`config.mk`:
```
export PLATFORM = ihp-sg13g2
export DESIGN_NAME = cdec8_seq
export DESIGN_NICKNAME = d
export VERILOG_FILES = /design/src/rtl/cdec8_seq.sv
export SDC_FILE = /design/constraint.sdc
export NUM_CORES = 1
export LEC_CHECK = 0
export ABC_AREA = 0
export CORE_AREA = 25 25 88 91
export CTS_CLUSTER_DIAMETER = 200
export DETAILED_ROUTE_END_ITERATION = 10
export DIE_AREA = 0 0 113 116
export DONT_BUFFER_PORTS = 1
export GPL_TIMING_DRIVEN = 0
export MAX_ROUTING_LAYER = Metal4
export PLACE_DENSITY = 0.5
export SLEW_MARGIN = 30
export SYNTH_ARGS = -nofsm -noshare
export SYNTH_HDL_FRONTEND = slang
export SYNTH_SLANG_ARGS = --single-unit
```
`constraint.sdc`:
```
create_clock -name clock -period 2.7 [get_ports clock]
set_input_delay 0.27 -clock clock [delete_from_list [all_inputs] [get_ports clock]]
set_output_delay 0.27 -clock clock [all_outputs]
set_load 0.005 [all_outputs]
```
`src/rtl/cdec8_seq.sv`:
```
`timescale 1ns/1ps
// cdec8_seq: control sequencer for the CDEC8 8-bit datapath.
// Fetches an instruction, fetches an operand byte when the opcode needs one,
// then runs up to three execute cycles. The ctrl word is decoded from the state
// register, the F0 run/step gate and, for JZ, the Z flag.
module cdec8_seq #(
  parameter logic [4:0] ALU_PASS = 5'h00,
  parameter logic [4:0] ALU_INC  = 5'h01,
  parameter logic [4:0] ALU_ADD  = 5'h02
) (
  input  logic        clock,
  input  logic        reset_N,
  input  logic [7:0]  I,
  input  logic [2:0]  SZCy,
  input  logic        run,
  input  logic        step,
  output logic [16:0] ctrl,
  output logic [7:0]  state,
  output logic        halted,
  output logic        illegal
);

  typedef enum logic [7:0] {
    StF0   = 8'h00,
    StF1   = 8'h01,
    StF2   = 8'h02,
    StF3   = 8'h03,
    StDec  = 8'h04,
    StO0   = 8'h10,
    StO1   = 8'h11,
    StO2   = 8'h12,
    StE0   = 8'h20,
    StE1   = 8'h21,
    StE2   = 8'h22,
    StHalt = 8'hFF
  } state_e;

  // X-bus sources and destinations
  localparam logic [3:0] SrcPc   = 4'h0;
  localparam logic [3:0] SrcA    = 4'h1;
  localparam logic [3:0] SrcB    = 4'h2;
  localparam logic [3:0] SrcR    = 4'h4;
  localparam logic [3:0] SrcRdr  = 4'h5;
  localparam logic [3:0] SrcNone = 4'hF;
  localparam logic [3:0] DstPc   = 4'h0;
  localparam logic [3:0] DstA    = 4'h1;
  localparam logic [3:0] DstB    = 4'h2;
  localparam logic [3:0] DstMar  = 4'h4;
  localparam logic [3:0] DstWdr  = 4'h5;
  localparam logic [3:0] DstT    = 4'h6;
  localparam logic [3:0] DstI    = 4'h7;
  localparam logic [3:0] DstNone = 4'hF;

  localparam logic [1:0] MemIdle  = 2'b00;
  localparam logic [1:0] MemWrite = 2'b01;
  localparam logic [1:0] MemRead  = 2'b10;

  localparam logic [3:0] OpLdi = 4'h1;
  localparam logic [3:0] OpLd  = 4'h2;
  localparam logic [3:0] OpSt  = 4'h3;
  localparam logic [3:0] OpAdd = 4'h4;
  localparam logic [3:0] OpJmp = 4'h5;
  localparam logic [3:0] OpJz  = 4'h6;
  localparam logic [3:0] OpMov = 4'h7;
  localparam logic [3:0] OpHlt = 4'hF;

  localparam logic [16:0] IdleWord = {MemIdle, 1'b0, 1'b0, DstNone, ALU_PASS, SrcNone};

  function automatic logic [16:0] word(input logic [1:0] mmrw, input logic fwr, input logic rwr,
                                       input logic [3:0] xdst, input logic [4:0] aluop,
                                       input logic [3:0] xsrc);
    return {mmrw, fwr, rwr, xdst, aluop, xsrc};
  endfunction

  state_e      state_q, state_d;
  logic [16:0] ctrl_dec;
  logic [3:0]  op;
  logic        op_legal;
  logic        go;
  logic        unused_bits;

  assign op          = I[7:4];
  assign op_legal    = (op <= OpMov) || (op == OpHlt);
  assign go          = run | step;
  // Low opcode nibble and S/Cy flags play no part in sequencing.
  assign unused_bits = ^{I[3:0], SZCy[2], SZCy[0]};

  // Next-state selection: fixed fetch/operand chains, opcode dispatch in DEC.
  always_comb begin
    state_d = state_q;
    case (state_q)
      StF0:  if (go) state_d = StF1;
      StF1:  state_d = StF2;
      StF2:  state_d = StF3;
      StF3:  state_d = StDec;
      StDec: begin
        case (op)
          OpAdd, OpMov:                   state_d = StE0;
          OpLdi, OpLd, OpSt, OpJmp, OpJz: state_d = StO0;
          OpHlt:                          state_d = StHalt;
          default:                        state_d = StF0;  // NOP and undefined opcodes
        endcase
      end
      StO0:   state_d = StO1;
      StO1:   state_d = StO2;
      StO2:   state_d = StE0;
      StE0:   state_d = (op == OpLd || op == OpSt || op == OpAdd) ? StE1 : StF0;
      StE1:   state_d = StE2;
      StE2:   state_d = StF0;
      StHalt: state_d = StHalt;
      default: state_d = StF0;
    endcase
  end

  // Control word decode from the current state (and opcode in execute states).
  always_comb begin
    ctrl_dec = IdleWord;
    case (state_q)
      StF0:       if (go) ctrl_dec = word(MemIdle, 1'b0, 1'b0, DstMar, ALU_PASS, SrcPc);
      StO0:       ctrl_dec = word(MemIdle, 1'b0, 1'b0, DstMar, ALU_PASS, SrcPc);
      StF1, StO1: ctrl_dec = word(MemRead, 1'b0, 1'b1, DstNone, ALU_INC, SrcPc);
      StF2, StO2: ctrl_dec = word(MemIdle, 1'b0, 1'b0, DstPc, ALU_PASS, SrcR);
      StF3:       ctrl_dec = word(MemIdle, 1'b0, 1'b0, DstI, ALU_PASS, SrcRdr);
      StE0: begin
        case (op)
          OpLdi:      ctrl_dec = word(MemIdle, 1'b0, 1'b0, DstA, ALU_PASS, SrcRdr);
          OpLd, OpSt: ctrl_dec = word(MemIdle, 1'b0, 1'b0, DstMar, ALU_PASS, SrcRdr);
          OpAdd:      ctrl_dec = word(MemIdle, 1'b0, 1'b0, DstT, ALU_PASS, SrcB);
          OpMov:      ctrl_dec = word(MemIdle, 1'b0, 1'b0, DstB, ALU_PASS, SrcA);
          OpJmp:      ctrl_dec = word(MemIdle, 1'b0, 1'b0, DstPc, ALU_PASS, SrcRdr);
          OpJz: if (SZCy[1]) ctrl_dec = word(MemIdle, 1'b0, 1'b0, DstPc, ALU_PASS, SrcRdr);
          default:    ctrl_dec = IdleWord;
        endcase
      end
      StE1: begin
        case (op)
          OpLd:    ctrl_dec = word(MemRead, 1'b0, 1'b0, DstNone, ALU_PASS, SrcNone);
          OpSt:    ctrl_dec = word(MemIdle, 1'b0, 1'b0, DstWdr, ALU_PASS, SrcA);
          OpAdd:   ctrl_dec = word(MemIdle, 1'b1, 1'b1, DstNone, ALU_ADD, SrcA);
          default: ctrl_dec = IdleWord;
        endcase
      end
      StE2: begin
        case (op)
          OpLd:    ctrl_dec = word(MemIdle, 1'b0, 1'b0, DstA, ALU_PASS, SrcRdr);
          OpSt:    ctrl_dec = word(MemWrite, 1'b0, 1'b0, DstNone, ALU_PASS, SrcNone);
          OpAdd:   ctrl_dec = word(MemIdle, 1'b0, 1'b0, DstA, ALU_PASS, SrcR);
          default: ctrl_dec = IdleWord;
        endcase
      end
      default: ctrl_dec = IdleWord;
    endcase
  end

  // Reset forces IDLE at once, even while run is high in F0.
  assign ctrl    = reset_N ? ctrl_dec : IdleWord;
  assign state   = state_q;
  assign halted  = (state_q == StHalt);
  assign illegal = (state_q == StDec) && !op_legal;

  // State register.
  always_ff @(posedge clock or negedge reset_N) begin
    if (!reset_N) begin
      state_q <= StF0;
    end else begin
      state_q <= state_d;
    end
  end

endmodule

```
==> results of run 1 <==
## critical path: cells and delay by family (launching register included)
family	cells	cell delay [ps]
flops	1	250
buf+inv	2	290
simple gates	3	700
## worst max path at each step
stage | from | to | slack, ps | depth (start not counted)
2_1_floorplan | state[6] | ctrl[12] | 1530 | 6
3_3_place_gp | state[1] | ctrl[9] | 1260 | 4
3_5_place_dp | state[1] | ctrl[9] | 1200 | 5
4_1_cts | state[1] | ctrl[9] | 1030 | 5
5_1_grt | state[1] | ctrl[9] | 890 | 5
6_report | state[1] | ctrl[10] | 1040 | 5
## per-layer routing
layer	GRT usage [%]	up-vias
Metal1	-	484
Metal5	-	-
Metal2	11.1	465
Metal3	7.70	44
Metal4	0	0
## metrics by stage
| stage | hold WS [ps] | utilization [%] | std cells | setup WS (ps) | power (mW) |
|---|---|---|---|---|---|
| floorplan | 367 | - | 134 | 1530 | 0.405 |
| detailed placement | 373 | 39.3 | 141 | 1200 | 0.490 |
| global placement | 373 | 38.1 | 134 | 1260 | 0.479 |
| CTS | 216 | 40.0 | 144 | 1030 | 0.534 |
| global route | 203 | 40.0 | 144 | 890 | 0.575 |
| finish | 213 | 40.0 | 144 | 1040 | 0.529 |
## synthesized netlist by cell type (2+ instances only)
master,number
and2_1,2
buf_8,2
buf_4,2
nor2_1,7
nand4_1,7
dfrbpq_1,6
inv_1,8
buf_1,8
nor4_1,3
a22oi_1,3
and4_2,2
nand3_1,11
nand2_1,11
nand2b_1,3
or2_1,3
and3_1,4
nor3_1,10
buf_2,4
nor2b_1,7
o21ai_1,11
nand3b_1,2
a21oi_1,5
a21o_1,2
## report_power, final
part	switching (mW)	internal, mW
Clock	0.0215	0.0218
Combinational	0.177	0.121
Sequential	0.0275	0.160
Total	0.226	0.303
## cell families (layout without fill, tap and decap cells)
| logic type | count (synthesis) | after routing | synth area share, % |
|---|---|---|---|
| AOI/OAI and AO/OA | 22 | 22 | 14.4 |
| xor gates and xnor gates | 1 | 1 | 0.960 |
| buffers and inverters | 24 | 34 | 14.2 |
| DFF | 6 | 6 | 19.4 |
| other | 1 | 3 | 0.480 |
| and+or+nand+nor | 78 | 78 | 50.5 |
## final cells by class
class | instances | area, um2
plain buffers | 16 | 171
clock buffers | 3 | 27.2
fillers | 293 | 2410
inverters | 8 | 43.5
multi-input cells | 101 | 996
flip-flops and latches | 6 | 294
tie cells | 3 | 21.8
repair buffers | 7 | 50.8
==> metrics.md, run 1 <==
| Metric | Value |
|---|---|
| Status | `completed` |
| Gate Count Post-Synth | `roughly 130` |
| Most frequent cells in the layout | `buf_1 (15), nand2_1 (11), nand3_1 (11), o21ai_1 (11), nor3_1 (10)` |
| 1st-pass router iterations | `4` |
| Setup CP Type | `reg -> out` |
| Reg2reg start | `state[4]` |
| Leakage | `150 nW` |
| First-pass GRT wire length | `6600 um` |
| I/O Buffers | `0` |
| Layout cell share with drive strength beyond 1 | `12.5%` |
| Primary FF master, synth | `dfrbpq_1` |
| RR Endpoint | `state[0]` |
| Antenna viol nets, final | `0` |
| Fmax | `604 MHz` |
| Worst Skew | `between 1 and 1.5 ps` |
| Reg2reg setup slack | `1510 ps` |
| TritonCTS clock tree | `built` |
| CP Max Fanout | `8` |
| CTS max path bufs | `2` |
| Final HPWL DP | `3640 um` |
| Warnings from Yosys | `1` |
| Clock sinks | `6` |
| Worst setup SP type | `flip-flop` |
| Initial Util | `37.7%` |
| Worst-path cell with the longest stage delay | `nor4_1` |
| Routability cong. | `0.630` |
| Finished Cell Area | `0.00160 mm2` |
| Synth area leader | `dfrbpq_1` |
| Largest register FFs | `6` |
| Die X | `113 um` |
| Cell area after synthesis | `0.00151 mm2` |
| DR WL/cell | `30.0 um` |
| Minimum clock period | `1660 ps` |
| Wl on Metal2 | `~2000 um` |
| Final setup fails | `0` |
| Crit. End Element | `output pin` |
| Post-cts resize count | `0` |
| Clock H-tree levels | `1` |
| Synth top area share | `around a fifth` |
| Vias | `993` |
| Pin count of the biggest net entering global routing | `11` |
| # hold bufs at CTS | `0` |
| Unrepaired setup endpoints after global routing | `no` |
| Max-Cap Viols | `0` |
| Cell count of the worst reg-to-reg path | `7` |
| Rel. slew slack | `85.3%` |
| Setup Total Neg Slack | `0 ps` |
| Diode count | `0` |
| CP max stage delay | `340 ps` |
| CORE AREA | `approximately 0.004 mm2` |
| Worst-path clk slew | `40 ps` |
| Nets | `161` |
| DR vias/cell | `between 6 and 7` |
| Yosys cell types | `32` |
| #FFs+latches synth | `6` |
| Vias in the first global route | `979` |
| Commonest non-fill, non-tap cell in the layout | `buf_1` |
| Highest metal used | `Metal4` |
| Most common cell on crit path | `buf_1` |
| Clk Latency, worst-skew pair | `about 150 ps` |
| Site Rows | `17` |
| HP Class | `in -> async` |
| Drc violations | `0` |
| Antenna violations before repair | `0` |
| Clock Tree Root | `buf_2` |
| Arr. time, crit path | `1390 ps` |
| Period utilization | `between 60 and 70%` |
| Area growth, synth to finish | `6.12%` |
| Synth area leaders | `dfrbpq_1 (19%), nand3_1 (6.6%), o21ai_1 (6.6%)` |
| Die ar. | `around 0.013 mm2` |
| Max Slew Vio Count | `0` |
| Max IR drop VDD | `0.00361 V` |
| CTS buffer count | `3` |
| Slew @ Worst Pin | `369 ps` |
| I/O Pins | `42` |
| Gr usage total | `6.37%` |
| Req. time, crit path | `roughly 2400 ps` |
| Hold Vio Cnt, Final | `0` |
| Routed WL | `4330 um` |
| TAP cells | `0` |
| WL Metal4 | `220 um` |
| Crit path cell chain | `buf_1, buf_1, and2_1, nor4_1, nand3_1` |
| Setup Buffers After CTS | `0` |
| Routed length on Metal3 | `about 2200 um` |
| Seq/Total Area, Yosys | `19.4%` |
| Syn_area_per_cell | `11.4 um2` |
| Dpl cell area | `0.00158 mm2` |
| Initial drt markers | `61` |
| Congestion Overflow GR | `0` |
| Die H | `116 um` |
| Max-fanout violation count | `0` |
| P per Cell Area | `330 mW/mm2` |
(Power assumes the default switching activity.)
==> inputs of run 2 (changes only) <==
--- a/config.mk
+++ b/config.mk
@@ -13,7 +13,7 @@
 export DONT_BUFFER_PORTS = 1
 export GPL_TIMING_DRIVEN = 0
 export MAX_ROUTING_LAYER = Metal4
-export PLACE_DENSITY = 0.5
+export PLACE_DENSITY = 0.52
 export SLEW_MARGIN = 30
 export SYNTH_ARGS = -nofsm -noshare
 export SYNTH_HDL_FRONTEND = slang
==> constraint.sdc (replaced) <==
create_clock -name clock -period 1.45 [get_ports clock]
set_input_delay 0.145 -clock clock [delete_from_list [all_inputs] [get_ports clock]]
set_output_delay 0.145 -clock clock [all_outputs]
set_load 0.005 [all_outputs]
==> metrics.md, run 2 (synthesis results as in run 1) <==
| Metric | Value |
|---|---|
| Worst Skew | `1.54 ps (+0.410 ps)` |
| Arr. time, crit path | `1230 ps (-160 ps)` |
| Crit. End Element | `output pin` |
| Worst-path clk slew | `40 ps (about the same)` |
| Total power | `1.04 mW (+97%)` |
| Clock Tree Root | `buf_2` |
| TritonCTS clock tree | `built` |
| Placed Cells incl. Taps | `141 (unchanged)` |
| Max Slew Vio Count | `0 (unchanged)` |
| Routed WL | `4530 um (+4.6%)` |
| Layout cell share with drive strength beyond 1 | `21.5% (+9.0 points)` |
| Vias | `1001 (+0.81%)` |
| CTS max path bufs | `2 (unchanged)` |
| Cell count of the worst reg-to-reg path | `8 (+1)` |
| Area of the multi-input gates | `0.00104 mm2 (+4.7%)` |
| Leakage | `149 nW (-0.69%)` |
| Nets | `166 (+3.1%)` |
| First-pass GRT wire length | `6860 um (+4.0%)` |
| Utilization after layout | `42.4% (+2.4 points)` |
| DR vias/cell | `6.72 (-2.6%)` |
| Worst setup SP type | `flip-flop` |
| Max-fanout violation count | `0 (unchanged)` |
| Storage cell area | `299 um2 (+1.9%)` |
| Initial drt markers | `114 (+87%)` |
| Setup CP Type | `reg -> out` |
| TAP cells | `0 (unchanged)` |
| Filler cell count | `269 (-8.2%)` |
| HP Class | `in -> async` |
| P per Cell Area | `615 mW/mm2 (+86%)` |
| Req. time, crit path | `1310 ps (-1120 ps)` |
| Most frequent cells in the layout | `buf_1 (17), nand3_1 (11), o21ai_1 (11), buf_2 (10), nand2_1 (10)` |
| # hold bufs at CTS | `0 (unchanged)` |
| Critical path startpoint | `state[0]` |
| Diode count | `0 (unchanged)` |
| DR WL/cell | `30.4 um (+1.1%)` |
| Rel. slew slack | `88.3% (+3.0 points)` |
| Vias in the first global route | `971 (-0.82%)` |
| Area growth, synth to finish | `12.4%` |
| Clock H-tree levels | `1 (unchanged)` |
| Fmax | `726 MHz` |
| Die H | `116 um (unchanged)` |
| Pin count of the biggest net entering global routing | `11 (unchanged)` |
| CORE AREA | `0.00401 mm2 (unchanged)` |
| CP Max Fanout | `8 (unchanged)` |
| Reg2reg start | `state[4]` |
| Clk Latency, worst-skew pair | `140 ps (about the same)` |
| Commonest non-fill, non-tap cell in the layout | `buf_1` |
| Drc violations | `0 (unchanged)` |
| Hold slack | `97.0 ps (-116 ps)` |
| Site Rows | `17 (unchanged)` |
| Final HPWL DP | `3680 um (+1.2%)` |
| CTS buffer count | `3 (unchanged)` |
| Final setup fails | `0 (unchanged)` |
| I/O Buffers | `0 (unchanged)` |
| Gr usage total | `6.52% (+0.15 points)` |
| Layout Cells excl Fill | `149 (+3.5%)` |
| Antenna viol nets, final | `0 (unchanged)` |
| Die ar. | `0.0131 mm2 (unchanged)` |
| Max-Cap Viols | `0 (unchanged)` |
| Largest register FFs | `6 (unchanged)` |
| Congestion Overflow GR | `0 (unchanged)` |
| Antenna violations before repair | `0 (unchanged)` |
| Minimum clock period | `1380 ps` |
| Hold Vio Cnt, Final | `0 (unchanged)` |
| Period utilization | `95.0%` |
| Routability cong. | `0.655 (+4.0%)` |
| Status | `completed` |
| Max IR drop VDD | `0.00382 V (+5.7%)` |
| Die X | `113 um (unchanged)` |
| 1st-pass router iterations | `4 (unchanged)` |
| Clock sinks | `6 (unchanged)` |
| Slew @ Worst Pin | `294 ps (-75.0 ps)` |
| I/O Pins | `42 (unchanged)` |
| Initial Util | `37.7% (unchanged)` |
-- run 2: stage by stage --
step                TNS [ps]  area, um2  setup slack (ps)
floorplan                  0       1530               406
global placement           0       1530               156
detailed placement         0       1580              65.3
CTS                        0       1650              4.76
global route          -0.221       1700            -0.221
finish                     0       1700              72.7
-- run 2: critical path, stage by stage (launching register included) --
cell and delay [ps]:
dfrbpq_1 200, buf_8 100, or4_1 210, nor3_1 250
nor4_2 130, nor2b_2 130, o21ai_1 70
-- run 2: what timing repair did --
item	CTS	global route
endpoints found under the setup margin	9	12
resized for setup	5	9
pin swaps	3	8
setup buffers	2	3
gates cloned	0	0
-- run 2: worst paths after layout --
| kind | to | slack, ps |
|---|---|---|
| worst min-delay path | state[6] | 100 |
| max in group asynchronous | state[5] | 1330 |
| worst max-delay path | ctrl[2] | 70 |
| worst max register to register | state[5] | 320 |
| min in group clock | state[5] | 230 |
| worst min register to register | state[2] | 480 |
-- run 2: layout make-up --
cell class | instances | share of cell area (%)
multi-input cells | 101 | 61.4
flip-flops and latches | 6 | 17.6
plain buffers | 16 | 10.0
repair buffers | 12 | 5.45
inverters | 8 | 2.56
clock buffers | 3 | 1.60
tie cells | 3 | 1.28
-- run 2: report_power, final --
group | total (mW) | switching (mW) | internal [mW]
registers | 0.356 | 0.0527 | 0.303
clock network | 0.0758 | 0.0351 | 0.0405
logic | 0.612 | 0.361 | 0.251
total | 1.04 | 0.449 | 0.595
-- run 2: per-layer routing --
layer | routed length [um] | global-route usage (%) | vias up
Metal5 | 0 | - | -
Metal4 | 133 | 0.0352 | 0
Metal3 | 2110 | 7.56 | 30
Metal2 | 2290 | 11.7 | 479
Metal1 | - | - | 492
==> inputs of run 3 (changes only) <==
--- a/config.mk
+++ b/config.mk
@@ -13,7 +13,7 @@
 export DONT_BUFFER_PORTS = 1
 export GPL_TIMING_DRIVEN = 0
 export MAX_ROUTING_LAYER = Metal4
-export PLACE_DENSITY = 0.52
+export PLACE_DENSITY = 0.5
 export SLEW_MARGIN = 30
 export SYNTH_ARGS = -nofsm -noshare
 export SYNTH_HDL_FRONTEND = slang
==> constraint.sdc (replaced) <==
create_clock -name clock -period 1.4 [get_ports clock]
set_input_delay 0.14 -clock clock [delete_from_list [all_inputs] [get_ports clock]]
set_output_delay 0.14 -clock clock [all_outputs]
set_load 0.005 [all_outputs]
==> metrics.md, run 3 (synthesis results as in run 1) <==
| Metric | Value |
|---|---|
| TAP cells | `0 (unchanged)` |
| Largest register FFs | `6 (unchanged)` |
| Worst-path cell with the longest stage delay | `dfrbpq_2` |
| Most common cell on crit path | `buf_1` |
| Antenna violations before repair | `0 (unchanged)` |
| Worst setup SP type | `flip-flop` |
| CORE AREA | `0.00401 mm2 (unchanged)` |
| Total power | `1.13 mW (+8.6%)` |
| Layout cell share with drive strength beyond 1 | `25.3% (+3.8 points)` |
| Vias | `1041 (+4.0%)` |
| Setup Total Neg Slack | `0 ps (unchanged)` |
| Hold slack | `81.7 ps (-15.3 ps)` |
| Fmax | `759 MHz` |
| Worst Skew | `0.944 ps (-0.595 ps)` |
| Max-fanout violation count | `0 (unchanged)` |
| I/O Pins | `42 (unchanged)` |
| Hold Vio Cnt, Final | `0 (unchanged)` |
| Clock Tree Root | `buf_2` |
| I/O Buffers | `0 (unchanged)` |
| Site Rows | `17 (unchanged)` |
| Minimum clock period | `roughly 1300 ps` |
| HP Class | `in -> async` |
| Initial drt markers | `84 (-26%)` |
| Pin count of the biggest net entering global routing | `11 (unchanged)` |
| First-pass GRT wire length | `6700 um (-2.3%)` |
| Slew @ Worst Pin | `237 ps (-56.7 ps)` |
| Antenna viol nets, final | `0 (unchanged)` |
| Placed Cells incl. Taps | `141 (unchanged)` |
| Rel. slew slack | `90.5% (+2.3 points)` |
| Final HPWL DP | `3640 um (-1.2%)` |
| CTS max path bufs | `2 (unchanged)` |
| Congestion Overflow GR | `0 (unchanged)` |
| Crit path max-delay family | `simple AND/OR/NAND/NOR gates` |
| 1st-pass router iterations | `4 (unchanged)` |
| Req. time, crit path | `1260 ps (-50 ps)` |
| Setup CP Type | `reg -> out` |
| Clock sinks | `6 (unchanged)` |
| Routability cong. | `0.630 (-3.8%)` |
| Crit path cell chain | `or2_1, buf_4, nor4_2, buf_1, buf_1, nand2_1, o21ai_1` |
| Gr usage total | `6.50% (-0.022 points)` |
| Clock H-tree levels | `1 (unchanged)` |
| Vias in the first global route | `985 (+1.4%)` |
| DR WL/cell | `29.8 um (-2.0%)` |
| Max-Cap Viols | `0 (unchanged)` |
| Die H | `116 um (unchanged)` |
| TritonCTS clock tree | `built` |
| Drc violations | `0 (unchanged)` |
| Status | `completed` |
| Final setup fails | `0 (unchanged)` |
| Layout Cells excl Fill | `154 (+3.4%)` |
| # hold bufs at CTS | `0 (unchanged)` |
| CP Max Fanout | `8 (unchanged)` |
| Max Slew Vio Count | `0 (unchanged)` |
| Commonest non-fill, non-tap cell in the layout | `buf_1` |
| Diode count | `0 (unchanged)` |
| Die X | `113 um (unchanged)` |
| Die ar. | `0.0131 mm2 (unchanged)` |
| CP max stage delay | `230 ps (-20 ps)` |
| CTS buffer count | `3 (unchanged)` |
| Worst-path clk slew | `40 ps (about the same)` |
| Routed WL | `4590 um (+1.3%)` |
| Initial Util | `37.7% (unchanged)` |
| Period utilization | `94.1%` |
| CP bufs+invs | `3 (+2)` |
| Area growth, synth to finish | `17.9%` |
| P per Cell Area | `636 mW/mm2 (+3.5%)` |
| Crit. End Element | `output pin` |
| Most frequent cells in the layout | `buf_1 (18), buf_2 (11), nand3_1 (11), o21ai_1 (11), nand2_1 (10)` |
| Max IR drop VDD | `0.00579 V (+52%)` |
| DR vias/cell | `6.76 (+0.62%)` |
| Clk Latency, worst-skew pair | `150 ps (about the same)` |
| Arr. time, crit path | `1180 ps (-50 ps)` |
| Leakage | `141 nW (-5.3%)` |
| Nets | `171 (+3.0%)` |
## run 3: changes by cell type in the layout (fill, tap and decap cells not counted), moves of 2 or more
| cell | before | now |
|---|---|---|
| dfrbpq_1 | 3 | 1 |
| nor3_2 | 2 | 4 |
| buf_4 | 2 | 4 |
| dfrbpq_2 | 3 | 5 |
| nor3_1 | 9 | 7 |
## run 3: final cells by class
class,instances,area (um2)
clock buffer,3,27.2
multi-input combinational,101,1050
buffer,16,189
tie,3,21.8
timing repair buffer,17,143
sequential,6,303
inverter,8,43.5
fill,287,2230
## run 3: worst reg2reg max path, stage by stage (launching register included)
cell and delay (ps):
dfrbpq_1 210, buf_8 100, or4_1 210, nor3_2 200, and3_1 170, o21ai_1 70
nand4_1 50
## run 3: worst paths after layout
path	from	to	slack (ps)	cells after the start
max	state[6]	ctrl[1]	80	7
min	reset_N	state[0]	80	0
max reg2reg	state[0]	state[5]	280	6
min reg2reg	state[2]	state[0]	460	2
max in group asynchronous	reset_N	state[5]	1300	0
min in group clock	step	state[0]	170	2
## run 3: power breakdown
| group | switching, mW | internal (mW) | total, mW |
|---|---|---|---|
| registers | 0.0564 | 0.317 | 0.373 |
| clock network | 0.0424 | 0.0421 | 0.0847 |
| logic | 0.372 | 0.304 | 0.676 |
## run 3: timing repair
item	in CTS	in global routing
pin swaps	3	10
setup buffers	2	8
gates resized for setup	7	15
setup endpoints to repair	9	12
## run 3: per-layer routing
metal	track usage, %	up-vias	wire [um]
Metal2	11.5	492	2290
Metal5	-	-	0
Metal4	0	0	131
Metal1	-	504	-
Metal3	7.73	45	2170
## run 3: per-stage QoR
| step | instance area, um2 | worst slack (ps) | utilization, % |
|---|---|---|---|
| 6_report | 1780 | 82.8 | 44.4 |
| 2_1_floorplan | 1530 | 361 | - |
| 4_1_cts | 1660 | 4.64 | 41.4 |
| 5_1_grt | 1780 | -26.7 | 44.4 |
| 3_3_place_gp | 1530 | 91.5 | 38.1 |
| 3_5_place_dp | 1580 | 30.9 | 39.3 |
